**src/rtl/pri_requester.sv**
```systemverilog
// Per-port priority request queues feeding an external arbiter.
// Waiting heads are aged and boosted; granted heads are popped and reported one cycle later.
module pri_requester #(
    parameter int unsigned N      = 4,
    parameter int unsigned P      = 16,
    parameter int unsigned DEPTH  = 4,
    parameter int unsigned AGE_TH = 8,
    localparam int unsigned W     = (P > 1) ? $clog2(P) : 1,
    localparam int unsigned NW    = (N > 1) ? $clog2(N) : 1
) (
    input  logic            clk,
    input  logic            reset,
    input  logic [N-1:0]    push,
    input  logic [N*W-1:0]  push_pri,
    output logic [N-1:0]    full,
    output logic [N-1:0]    req,
    output logic [N*W-1:0]  pri_req,
    input  logic [N-1:0]    gnt,
    input  logic            any_gnt,
    output logic            pop_valid,
    output logic [NW-1:0]   pop_port,
    output logic [W-1:0]    pop_pri,
    output logic            err
);

    localparam int unsigned AW = (DEPTH > 1) ? $clog2(DEPTH) : 1;
    localparam int unsigned CW = $clog2(DEPTH + 1);
    localparam int unsigned GW = (AGE_TH > 1) ? $clog2(AGE_TH) : 1;

    logic [W-1:0]  mem_q   [N][DEPTH];
    logic [AW-1:0] rptr_q  [N];
    logic [AW-1:0] rptr_d  [N];
    logic [AW-1:0] wptr_q  [N];
    logic [AW-1:0] wptr_d  [N];
    logic [CW-1:0] cnt_q   [N];
    logic [CW-1:0] cnt_d   [N];
    logic [GW-1:0] age_q   [N];
    logic [GW-1:0] age_d   [N];
    logic [W-1:0]  boost_q [N];
    logic [W-1:0]  boost_d [N];
    logic [W-1:0]  head    [N];
    logic [W-1:0]  in_pri  [N];
    logic [W:0]    boosted [N];

    logic [N-1:0]  pop, push_ok, push_ovf;
    logic          gnt_onehot, gnt_err;
    logic [NW-1:0] gnt_idx;
    logic          err_q, err_d;
    logic          pop_valid_q;
    logic [NW-1:0] pop_port_q;
    logic [W-1:0]  pop_pri_q;

    // Grant decode: only a qualified one-hot grant to a non-empty port pops.
    always_comb begin
        gnt_onehot = (gnt != '0) && ((gnt & (gnt - N'(1))) == '0);
        gnt_idx    = '0;
        for (int i = 0; i < N; i++) begin
            if (gnt[i]) gnt_idx = NW'(i);
        end
        pop     = (any_gnt && gnt_onehot) ? (gnt & req) : '0;
        gnt_err = (gnt != '0) && (!any_gnt || !gnt_onehot || ((gnt & req) == '0));
    end

    always_comb begin
        for (int i = 0; i < N; i++) begin
            head[i]    = mem_q[i][rptr_q[i]];
            req[i]     = (cnt_q[i] != '0);
            full[i]    = (cnt_q[i] == CW'(DEPTH));
            boosted[i] = {1'b0, head[i]} + {1'b0, boost_q[i]};
            if (!req[i]) begin
                pri_req[i*W +: W] = '0;
            end else if (boosted[i] > (W+1)'(P - 1)) begin
                pri_req[i*W +: W] = W'(P - 1);
            end else begin
                pri_req[i*W +: W] = boosted[i][W-1:0];
            end
        end
    end

    always_comb begin
        err_d = err_q | gnt_err;
        for (int i = 0; i < N; i++) begin
            in_pri[i]   = push_pri[i*W +: W];
            // A full port still accepts a push when it pops on the same edge.
            push_ok[i]  = push[i] && (in_pri[i] != '0) && (!full[i] || pop[i]);
            push_ovf[i] = push[i] && (in_pri[i] != '0) && full[i] && !pop[i];
            if (push_ovf[i]) err_d = 1'b1;

            rptr_d[i] = rptr_q[i] + AW'(pop[i]);
            wptr_d[i] = wptr_q[i] + AW'(push_ok[i]);
            cnt_d[i]  = cnt_q[i];
            if (push_ok[i] && !pop[i]) cnt_d[i] = cnt_q[i] + CW'(1);
            if (pop[i] && !push_ok[i]) cnt_d[i] = cnt_q[i] - CW'(1);

            age_d[i]   = age_q[i];
            boost_d[i] = boost_q[i];
            if (pop[i]) begin
                age_d[i]   = '0;
                boost_d[i] = '0;
            end else if (req[i]) begin
                if (age_q[i] == GW'(AGE_TH - 1)) begin
                    age_d[i] = '0;
                    if (boost_q[i] != W'(P - 1)) boost_d[i] = boost_q[i] + W'(1);
                end else begin
                    age_d[i] = age_q[i] + GW'(1);
                end
            end
        end
    end

    always_ff @(posedge clk) begin
        if (reset) begin
            for (int i = 0; i < N; i++) begin
                rptr_q[i]  <= '0;
                wptr_q[i]  <= '0;
                cnt_q[i]   <= '0;
                age_q[i]   <= '0;
                boost_q[i] <= '0;
            end
            err_q       <= 1'b0;
            pop_valid_q <= 1'b0;
            pop_port_q  <= '0;
            pop_pri_q   <= '0;
        end else begin
            for (int i = 0; i < N; i++) begin
                rptr_q[i]  <= rptr_d[i];
                wptr_q[i]  <= wptr_d[i];
                cnt_q[i]   <= cnt_d[i];
                age_q[i]   <= age_d[i];
                boost_q[i] <= boost_d[i];
            end
            err_q       <= err_d;
            pop_valid_q <= |pop;
            if (|pop) begin
                pop_port_q <= gnt_idx;
                pop_pri_q  <= head[gnt_idx];
            end
        end
    end

    // Storage needs no reset: pointers and counts define what is live.
    always_ff @(posedge clk) begin
        for (int i = 0; i < N; i++) begin
            if (push_ok[i]) mem_q[i][wptr_q[i]] <= in_pri[i];
        end
    end

    assign err       = err_q;
    assign pop_valid = pop_valid_q;
    assign pop_port  = pop_port_q;
    assign pop_pri   = pop_pri_q;

endmodule

```
**config.mk**
```make
export PLATFORM = asap7
export DESIGN_NAME = pri_requester
export DESIGN_NICKNAME = d
export VERILOG_FILES = /design/src/rtl/pri_requester.sv
export SDC_FILE = /design/constraint.sdc
export NUM_CORES = 1
export LEC_CHECK = 0
export BUFFER_PORTS_ARGS = -buffer_cell BUFx3_ASAP7_75t_R
export CAP_MARGIN = 10
export CORE_ASPECT_RATIO = 1.2
export CORE_MARGIN = 1.5
export CORE_UTILIZATION = 56
export CORNER = WC
export CTS_BUF_LIST = BUFx8_ASAP7_75t_R
export DETAILED_ROUTE_END_ITERATION = 10
export GPL_TIMING_DRIVEN = 0
export PLACE_DENSITY = 0.87
export SYNTH_ARGS = -nofsm -noshare
export SYNTH_HDL_FRONTEND = slang
export SYNTH_SLANG_ARGS = --single-unit
```
**constraint.sdc**
```tcl
# times in ps, capacitances in fF
create_clock -name clk -period 515 [get_ports clk]
set_clock_uncertainty 10 [all_clocks]
set_input_delay 51.5 -clock clk [delete_from_list [all_inputs] [get_ports clk]]
set_output_delay 51.5 -clock clk [all_outputs]
set_load 2 [all_outputs]
```
# After elaboration in Yosys (flattened, before gate mapping)
# Memories as Yosys holds them, arrays and structs flattened.
# Cells that the tools add are included.
[word_totals]
input_bits = 27
elab_cells = 269
memories = 6
mem_bits_rw = 120
ff_bits = 8
[mem_list]
columns = ["name", "words", "width", "read_ports", "rd_ports_with_merged_regs", "wr", "line", "text"]
rows = [
  ["mem_q", 4, 16, 4, 0, 4, "30", "logic [W-1:0] mem_q [N][DEPTH];"],
  ["boost_q", 4, 4, 4, 0, 4, "39", "logic [W-1:0] boost_q [N];"],
  ["age_q", 4, 3, 4, 0, 4, "37", "logic [GW-1:0] age_q [N];"],
  ["cnt_q", 4, 3, 4, 0, 4, "35", "logic [CW-1:0] cnt_q [N];"],
  ["rptr_q", 4, 2, 4, 0, 4, "31", "logic [AW-1:0] rptr_q [N];"],
  ["wptr_q", 4, 2, 4, 0, 4, "33", "logic [AW-1:0] wptr_q [N];"],
]
[op_classes]
eq_ne = 12
add_sub_neg = 29
mux = 106
n_bitwise = 32
reduce_logical = 63
order_cmp = 17
[op_table]
columns = ["operator", "n"]
rows = [
  ["$mux W4", 43],
  ["$mux W3", 28],
  ["$mux W16", 4],
  ["$bmux W4 S2", 5],
  ["$demux W4 S2", 4],
  ["$logic_and A1 B1 Y1", 31],
  ["$ge A3 B3 Y1 const B", 9],
  ["$not A2 Y3", 9],
  ["$add A3 B1 Y3 const B", 8],
  ["$eq A3 B3 Y1 const B", 8],
  ["$or A1 B1 Y1", 21],
  ["$add A4 B4 Y5", 4],
  ["$gt A5 B4 Y1 const B", 4],
  ["$mux W2", 10],
  ["$reduce_bool A4 Y1", 5],
  ["$add A2 B1 Y2", 8],
  ["$add A4 B1 Y4 const B", 4],
  ["$ne A4 B4 Y1 const B", 4],
  ["$logic_not A1 Y1", 14],
  ["$lt A3 B1 Y1 const B", 4],
  ["$mux W1", 12],
  ["$reduce_bool A3 Y1", 4],
  ["$sub A3 B1 Y3 const B", 4],
  ["$and A4 B4 Y4", 2],
  ["4 further kinds", 10],
]

# Longest topological paths before layout
# Gate-level depths: netlist of run 1.
[depth]
depth_word = 13
ltp_mapped = 11

# Worst setup path before layout of run 1
# No wires, ideal clock.
[synth_timing]
path_type = "register -> output"
startpoint = "memory rptr_q[1][0] in the netlist's numbering"
endpoint = "output pri_req[6]"
path_stages_with_launch = 12
path_buffers = 3
t_required_ps = 453.5
setup_slack_ps = -76.5
arrival_ps = 530.0
path_cell_list = "DFFHQNx1 > BUFx6f > BUFx6f > OA211x2 > OR2x2 > INVx1 > FAx1 > XOR2x2 > XNOR2x2 > AO221x1 > OA211x2 > BUFx2"
[synth_lines]
columns = ["element", "line", "text"]
rows = [
  ["start, declared", "31", ""],
  ["end, declared", "17", "output logic [N*W-1:0] pri_req,"],
]

==> results of run 1 <==
[power by group through the flow]
stage,Clock [uW],Sequential [uW],Combinational (uW)
detailed placement,0,359,204
CTS,190,352,216
finish,189,352,220
floorplan,0,355,173
global placement,0,359,202
global route,198,355,231
[cells in the final DEF (no fill, tap or decap), drive strengths merged, types with 2 or more instances in the layout]
cell type  count
BUF          158
DFFHQN       128
INV          107
NAND2         75
NOR2          69
AO21          66
OA21          47
OA211         45
AND2          38
OR3           35
AND3          28
XNOR2         23
OR2           21
OAI21         15
XOR2          12
AOI21         12
OR4           10
NOR3           8
MAJ            7
AO221          6
FA             4
AND5           4
AND4           4
AO22           2
OA33           2
[state kept, by name (all words and copies together), names as in the netlist]
name       cells
mem_q         64
cnt_q         12
pop_valid      1
rptr_q         8
pop_pri        4
err            1
age_q         12
boost_q       16
wptr_q         8
pop_port       2
[metal layers]
layer | wire length, um | vias up | part of all wire [%] | track usage (%)
M2 | 702 | 3772 | 38 | 19.0
M6 | 0 | 0 | 0 | 0
M7 | 0 | - | 0 | 0
M4 | 144 | 44 | 7.9 | 2.30
M1 | - | 2868 | - | -
M3 | 924 | 318 | 51 | 16.8
M5 | 52 | 0 | 2.9 | 2.82
[how the worst max path moves through the flow]
stage                            end                     from  cells after the start  slack, ps
after floorplan           pri_req[6]  rptr_q[1][0]$_SDFF_PP0_                     11        -64
after global placement    pri_req[6]  rptr_q[1][1]$_SDFF_PP0_                     11       -112
after detailed placement  pri_req[6]  rptr_q[1][1]$_SDFF_PP0_                     11       -113
after CTS                 pri_req[6]  rptr_q[1][0]$_SDFF_PP0_                     11       -172
after global routing      pri_req[6]  rptr_q[1][0]$_SDFF_PP0_                     11       -185
final                     pri_req[6]  rptr_q[1][0]$_SDFF_PP0_                     11       -169
[worst max-delay path: stages (launching register included)]
cell and delay (ps):
DFFHQNx1 80, BUFx6f 40, BUFx12f 29, OA211x2 50, OA21x2 45, INVx2 17, FAx1 29, XOR2x2 57
XNOR2x2 54, AO221x1 45, OA211x2 56, BUFx6f 29
[area by class of cell]
cell class                      instances  area [um2]  share of cell area [%]
Tap cell                              108        3.15                    2.64
Inverter                               97        4.46                    3.74
Multi-Input combinational cell        534        56.7                    47.6
Sequential cell                       128        37.3                    31.3
Buffer                                 31        3.85                    3.23
Clock buffer                           20        3.50                    2.93
Clock inverter                         10       0.569                   0.477
Timing Repair Buffer                  107        9.65                    8.09
[cell families (layout without fill, tap and decap cells)]
kind of cell | after synthesis | count (layout) | share of synthesized area [%]
and+or+nand+nor | 292 | 292 | 28.0
AOI/OAI and AO/OA | 196 | 196 | 20.3
buffers and inverters | 131 | 265 | 7.52
DFF | 128 | 128 | 36.9
xor gates and xnor gates | 35 | 35 | 5.54
adders and majority gates | 11 | 11 | 1.71
[per-stage QoR]
step | TNS [ps] | std cells
final | -1614 | 1035
after global routing | -1909 | 1035
after CTS | -1618 | 1025
after detailed placement | -691 | 957
after global placement | -681 | 957
after floorplan | -105 | 793
[what timing repair did]
action,CTS,global route
setup buffers,23,11
gates cloned,1,0
endpoints found under the setup margin,16,26
gates resized for setup,25,7
endpoints found under the hold margin,61,0
hold buffers,16,0
pin swaps,33,15
==> results.toml, run 1 <==
[route]
via_count = 7002
detail-route-antenna-nets = 0
route.detailed.drc = 0
wirelength_mm = 1.82
post_drt_wl_per_cell_um = 1.76
viasPerCell = 6.77
firstDrtPassIters = 4
drt-initial-drc-count = 181

[global_routing]
grt_max_degree = 17
grt_usage_pct = 8.39
grt_pass1_vias = 6470
grt.overflow.total = 0
grt_pass1_wl_mm = 3.00

[flow_run]
cap_violations = 0

[logic_synthesis]
netlist_instances = 793
postSynthAreaPerCell_um2 = 0.128
synth_area_um2 = 101
synth-seq-cells = 128
synth_seq_area_share_pct = 36.9
yosys.cell_types.count = 38
syn_nets = 824
ys_top_cells_by_count = "DFFHQNx1 (128), INVx1 (92), NAND2x1 (75)"
yosysMostFrequentCell = "DFFHQNx1"
synth_largest_type_area_fraction_pct = 36.9
yosys.area.top_type = "DFFHQNx1"
synthTopCellsByArea = "DFFHQNx1 (37%), NAND2x1 (6.5%), NOR2x1 (6.0%)"
ys_dominant_reg_cell = "DFFHQNx1"
yosys_warnings = 1
async_flop_share_pct = 0

[cts]
cts_tree = "done"
clk_latency_ps = 90
path_clk_slew_ps = 23
clock-root-buffer = "BUFx8"
cts.htree.levels = 4
clockBufferDepth = 2
cts.sinks = 128
cts_buffers = 17

[floorplan]
io_pins = 59
coreArea_um2 = 179
chipWidth_um = 15.3
dieArea_um2 = 271
fp.dieH_um = 17.7
start_util_pct = 56.7
num_rows = 54

[worst_setup_path]
r2r-start = "cnt_q[3][1]$_SDFFE_PP0P_"
required_ps = 454
r2r_setup_slack_ps = 17
r2r_end = "mem_q[3][1]$_DFFE_PP_"
crit_fanout = 7
arrival_ps = 623
critPathCaptureType = "output port"
worstSetupPathType = "flip-flop to output port"
rr_worst_depth = 9
cp-start-kind = "flip-flop"

[min_path]
hold_depth = 3
holdCritPathClass = "input pin to flip-flop"
min_to = "boost_q[0][0]$_SDFFE_PP0P_"
worstHoldStart = "reset"

[sta]
worstMarginPinSlew_ps = 115
drv_slew = 0
finalHoldViolations = 0
rsz0062_at_grt = "yes"
fmax_ghz = 1.46
whs_ps = 9.69
setup_slack_ps = -169
period_share_pct = 133
setup_violations = 16
max_slew_margin_pct = 64.1
period_minus_slack_ps = 684

[placed_design]
hpwl_mm = 1.32
dp_slack_ps = -113
io_buffers = 56
place_area_um2 = 110
gp_congestion = 0.531

[power_and_ir_drop]
powerDensity_nw_per_um2 = 6380
clockPowerShare_pct = 24.9
sequentialPowerShare_pct = 46.3
ir_worst_vdd_mv = 1.99
p_sw_share_pct = 27.6
p_total_uw = 761
switching_power_uw = 210
power_leakage_uw = 1.59
p_int_uw = 549
power_frac_comb_pct = 28.9

[cells_and_area]
antenna_cells = 0
layout-drive-gt1-share_pct = 42.1
design_area_um2 = 119
syn2layout_area_growth_pct = 17.8
fin_nets = 947
post-route-util_pct = 66.7
final.fill_count = 848

[outcome]
violations = "setup timing"
outcome = "finished, violations left"
Power figures use the tool's default switching activity.
==> run 2, diff against run 1 <==
BUFFER_PORTS_ARGS = unset   (was -buffer_cell BUFx3_ASAP7_75t_R)
CORE_UTILIZATION = 59   (was 56)
DONT_BUFFER_PORTS = 1   (was unset)
RECOVER_POWER = 50   (was unset)
==> run 2 against run 1 <==
Effect of this change: hold slack worse by 0.93 ps; setup slack got worse by 7.6 ps; highest routed layer unchanged; critical path type unchanged; final cell count decreased by 1.6%; the run still ends with setup timing unresolved; design area decreased by 2.9%; sequential power hardly changed; total power is 0.12% higher; clock-buffer cell count did not move; combinational power shrank 2%; non-clock buffer count shrank 15.
==> results.toml, run 2 (same netlist as run 1, synthesis figures left out) <==
[cells_and_area]
design_area_um2 = 116
layout_common_cells = "DFFHQNx1 (128), BUFx2 (96), INVx1 (93)"
fin_nets = 932
layout-drive-gt1-share_pct = 40.3
post-route-util_pct = 69.1
layout.cells.most_common = "DFFHQNx1"
antenna_cells = 0
syn2layout_area_growth_pct = 14.3
largest_register_ffs = 64

[route]
wirelength_mm = 2.00
post_drt_wl_per_cell_um = 1.96
route.detailed.drc = 0
detail-route-antenna-nets = 0
drt-initial-drc-count = 158
via_count = 7053
viasPerCell = 6.93
firstDrtPassIters = 4

[sta]
finalHoldViolations = 0
period_share_pct = 134
worstMarginPinSlew_ps = 150
setup_violations = 98
period_minus_slack_ps = 692
rsz0062_at_grt = "yes"
whs_ps = 8.76
drv_slew = 0
max_slew_margin_pct = 53.2
fmax_ghz = 1.45
setup_slack_ps = -177

[worst_setup_path]
r2r_setup_slack_ps = -67
arrival_ps = 630
critPathCaptureType = "output port"
cp-start-kind = "flip-flop"
worstSetupPathType = "flip-flop to output port"
crit_fanout = 8
required_ps = 454
endpoint = "pri_req[6]"
startpoint = "rptr_q[1][0]$_SDFF_PP0_"
rr_worst_depth = 9
r2r-start = "cnt_q[0][2]$_SDFFE_PP0P_"
r2r_end = "mem_q[0][8]$_DFFE_PP_"

[floorplan]
io_pins = 59
num_rows = 52
fp.dieH_um = 17.4
dieArea_um2 = 260
start_util_pct = 60.4
chipWidth_um = 15.0
coreArea_um2 = 168

[cts]
clock-root-buffer = "BUFx8"
cts_tree = "done"
cts.htree.levels = 4
path_clk_slew_ps = 23
clockBufferDepth = 2
clk_latency_ps = 90
cts.sinks = 128
cts_buffers = 17

[placed_design]
hpwl_mm = 1.41
gp_congestion = 0.572
place_area_um2 = 105
io_buffers = 0

[global_routing]
grt_pass1_wl_mm = 3.19
grt_max_degree = 17
grt.overflow.total = 0
grt_usage_pct = 9.36
grt_pass1_vias = 6811

[outcome]
outcome = "finished, violations left"
violations = "setup timing"

[power_and_ir_drop]
powerDensity_nw_per_um2 = 6580
power_leakage_uw = 1.48
ir_worst_vdd_mv = 2.33

[min_path]
holdCritPathClass = "input pin to flip-flop"

[flow_run]
cap_violations = 0
run 2: cell types whose count changed in the layout (fill, tap and decap cells not counted), sizes merged:
cell  previous run  this run
INV            107       109
BUF            158       143
run 2: area by class of cell:
type	instances	area (um2)
fill	746	51.8
clock buffer	20	3.50
timing repair buffer	89	6.81
tap	104	3.03
multi-input combinational	534	55.8
sequential	128	37.3
buffer	34	4.13
clock inverter	12	0.802
inverter	97	4.32
run 2: where the power goes:
group | total (uW) | leakage, uW | switching (uW) | internal (uW)
sequential | 352 | 0.369 | 38.1 | 313
clock | 195 | 0.0770 | 87.1 | 108
combinational | 215 | 1.04 | 89.9 | 124
run 2: what timing repair did:
| action | CTS | global route |
|---|---|---|
| pin swaps | 35 | 13 |
| endpoints found under the setup margin | 24 | 33 |
| cloned | 2 | 0 |
| hold buffers | 48 | 0 |
| setup buffers | 31 | 9 |
| endpoints found under the hold margin | 70 | 0 |
| resized for setup | 17 | 4 |
run 2: worst min-delay path by stage:
| stage | from | to | cells past startpoint |
|---|---|---|---|
| final | reset | err$_SDFF_PP0_ | 2 |
| after global routing | reset | err$_SDFF_PP0_ | 2 |
| after CTS | reset | err$_SDFF_PP0_ | 2 |
| after detailed placement | push_pri[5] | mem_q[1][5]$_DFFE_PP_ | 1 |
| after global placement | push_pri[2] | mem_q[0][10]$_DFFE_PP_ | 1 |
| after floorplan | push_pri[4] | mem_q[1][4]$_DFFE_PP_ | 1 |
run 2: routing by layer:
metal	wire, um	global-route usage (%)	vias to the layer above
M1	-	-	2840
M2	689	18.7	3794
M3	1070	20.7	353
M4	172	2.82	66
M5	67	2.93	0
M6	0	0	0
M7	0	0	-
run 2: metrics by stage:
step                      power [uW]  setup WS, ps  cells  setup TNS, ps
after floorplan                  528         -63.7    793           -105
after global placement           543         -81.4    897           -281
after detailed placement         547         -87.6    897           -453
after CTS                        761          -181   1009          -1395
after global routing             783          -193   1018          -5700
final                            762          -177   1018          -3793
run 2: worst max-delay path, stage by stage (launching register included):
cell	delay [ps]
DFFHQNx1	82
BUFx6f	41
BUFx12f	30
OA211x2	49
OR2x2	41
INVx2	16
FAx1	30
XOR2x2	58
XNOR2x2	54
AO221x1	45
OA211x2	61
BUFx6f	30
==> run 3, diff against run 2 <==
TNS_END_PERCENT = 50   (was unset)
==> run 3 against run 2 <==
Effect of this change: the flow still finishes with violations (setup timing); sequential power barely moved; die area stayed put; hold slack worse by 0.49 ps; register-to-register slack about the same; final cell count is 0.88% lower.
==> results.toml, run 3 (same netlist as run 1, synthesis figures left out) <==
[outcome]
outcome = "finished, violations left"
violations = "setup timing"

[cells_and_area]
layout.cells.most_common = "DFFHQNx1"
layout-drive-gt1-share_pct = 39.6
post-route-util_pct = 68.7
largest_register_ffs = 64
syn2layout_area_growth_pct = 13.7
final.fill_count = 750
fin_nets = 923
layout_common_cells = "DFFHQNx1 (128), INVx1 (93), BUFx2 (86)"
antenna_cells = 0

[floorplan]
fp.dieH_um = 17.4
dieArea_um2 = 260
chipWidth_um = 15.0
start_util_pct = 60.4
io_pins = 59
coreArea_um2 = 168
num_rows = 52

[placed_design]
gp_congestion = 0.572
io_buffers = 0
hpwl_mm = 1.41

[worst_setup_path]
critPathCaptureType = "output port"
r2r_setup_slack_ps = -69
worstSetupPathType = "flip-flop to output port"
cpPeakStageDelay_ps = 82
crit_slowest_cell = "DFFHQNx1"
r2r-start = "cnt_q[0][1]$_SDFFE_PP0P_"
path_cells = "BUFx6f -> BUFx12f -> OA211x2 -> OR2x2 -> INVx2 -> FAx1 -> XOR2x2 -> XNOR2x2 -> AO221x1 -> OA211x2 -> BUFx6f"
arrival_ps = 631
cp-start-kind = "flip-flop"
required_ps = 454
crit_fanout = 8
path_delay_family = "compound AO/OA/AOI/OAI gates"
rr_worst_depth = 8
r2r_end = "mem_q[0][15]$_DFFE_PP_"
crit_buf_inv = 4

[min_path]
worstHoldStart = "reset"
min_to = "err$_SDFF_PP0_"
holdCritPathClass = "input pin to flip-flop"
hold_depth = 2

[cts]
clk_latency_ps = 89
cts_buffers = 17
cts_tree = "done"
cts.sinks = 128
path_clk_slew_ps = 23
cts.htree.levels = 4
clock-root-buffer = "BUFx8"
clockBufferDepth = 2

[route]
drt-initial-drc-count = 147
route.detailed.drc = 0
post_drt_wl_per_cell_um = 1.97
m3WireLength_mm = 1.06
firstDrtPassIters = 4
viasPerCell = 6.94
wirelength_mm = 1.99
via_count = 6998
detail-route-antenna-nets = 0
m2Wirelength_um = 691
wl_m4_um = 173

[sta]
max_slew_margin_pct = 52.7
rsz0062_at_grt = "yes"
period_share_pct = 134
fmax_ghz = 1.44
period_minus_slack_ps = 692
setup_violations = 96
fin_setup_tns_ps = -4416
drv_slew = 0
setup_slack_ps = -177
worstMarginPinSlew_ps = 151
finalHoldViolations = 0

[global_routing]
grt_max_degree = 17
grt.overflow.total = 0
grt_usage_pct = 9.34
grt_pass1_vias = 6798
grt_pass1_wl_mm = 3.18

[flow_run]
cap_violations = 0

[power_and_ir_drop]
ir_worst_vdd_mv = 2.33
powerDensity_nw_per_um2 = 6580
p_total_uw = 757
power_leakage_uw = 1.47
## run 3: cell types whose count changed in the layout (fill, tap and decap cells not counted), sizes merged
cell  previous run  this run
BUF            143       134
## run 3: worst max-delay path by stage
stage                                 start          to  slack, ps  depth (start not counted)
floorplan           rptr_q[1][0]$_SDFF_PP0_  pri_req[6]        -64                         11
global placement    rptr_q[1][1]$_SDFF_PP0_  pri_req[6]        -81                         10
detailed placement  rptr_q[1][1]$_SDFF_PP0_  pri_req[6]        -88                         10
CTS                 rptr_q[1][0]$_SDFF_PP0_  pri_req[6]       -181                         11
global route        rptr_q[1][0]$_SDFF_PP0_  pri_req[6]       -193                         11
finish              rptr_q[1][0]$_SDFF_PP0_  pri_req[6]       -177                         11
## run 3: metal layers
| layer | up-vias | global-route usage (%) | part of all wire [%] |
|---|---|---|---|
| M7 | - | 0 | 0 |
| M6 | 0 | 0 | 0 |
| M5 | 0 | 2.88 | 3.2 |
| M4 | 59 | 2.82 | 8.7 |
| M3 | 354 | 20.7 | 53 |
| M2 | 3763 | 18.7 | 35 |
| M1 | 2822 | - | - |
## run 3: worst reg2reg max path, delay by kind of cell, from the launching register on
family	cells	stage delay, ps
simple gates	4	259
buf+inv	2	100
compound gates	2	91
flops	1	105
## run 3: final cells by class
cell class / instances / area [um2] / area share (%)
repair buffers: 80 / 6.15 / 5.35
well taps: 104 / 3.03 / 2.64
clock buffers: 20 / 3.50 / 3.04
flip-flops and latches: 128 / 37.3 / 32.4
inverters: 97 / 4.32 / 3.75
plain buffers: 34 / 4.17 / 3.62
clock inverters: 12 / 0.802 / 0.697
multi-input cells: 534 / 55.8 / 48.5
## run 3: timing repair
action,in CTS,in global routing
hold buffers,45,0
cloned,2,0
hold endpoints to repair,70,0
pin swaps,35,11
setup buffers,26,8
gates resized for setup,18,3
endpoints found under the setup margin,24,43
## run 3: power by group
part,switching (uW),internal [uW],total [uW]
logic,88.0,121,210
clock network,87.1,108,195
registers,38.3,313,352
## run 3: through the flow
stage	cells	hold slack (ps)	setup WS, ps	instance area [um2]
global placement	897	54.7	-81.4	105
finish	1009	8.27	-177	115
global route	1009	6.45	-193	115
CTS	1002	6.49	-181	115
detailed placement	897	54.8	-87.6	105
floorplan	793	54.2	-63.7	102
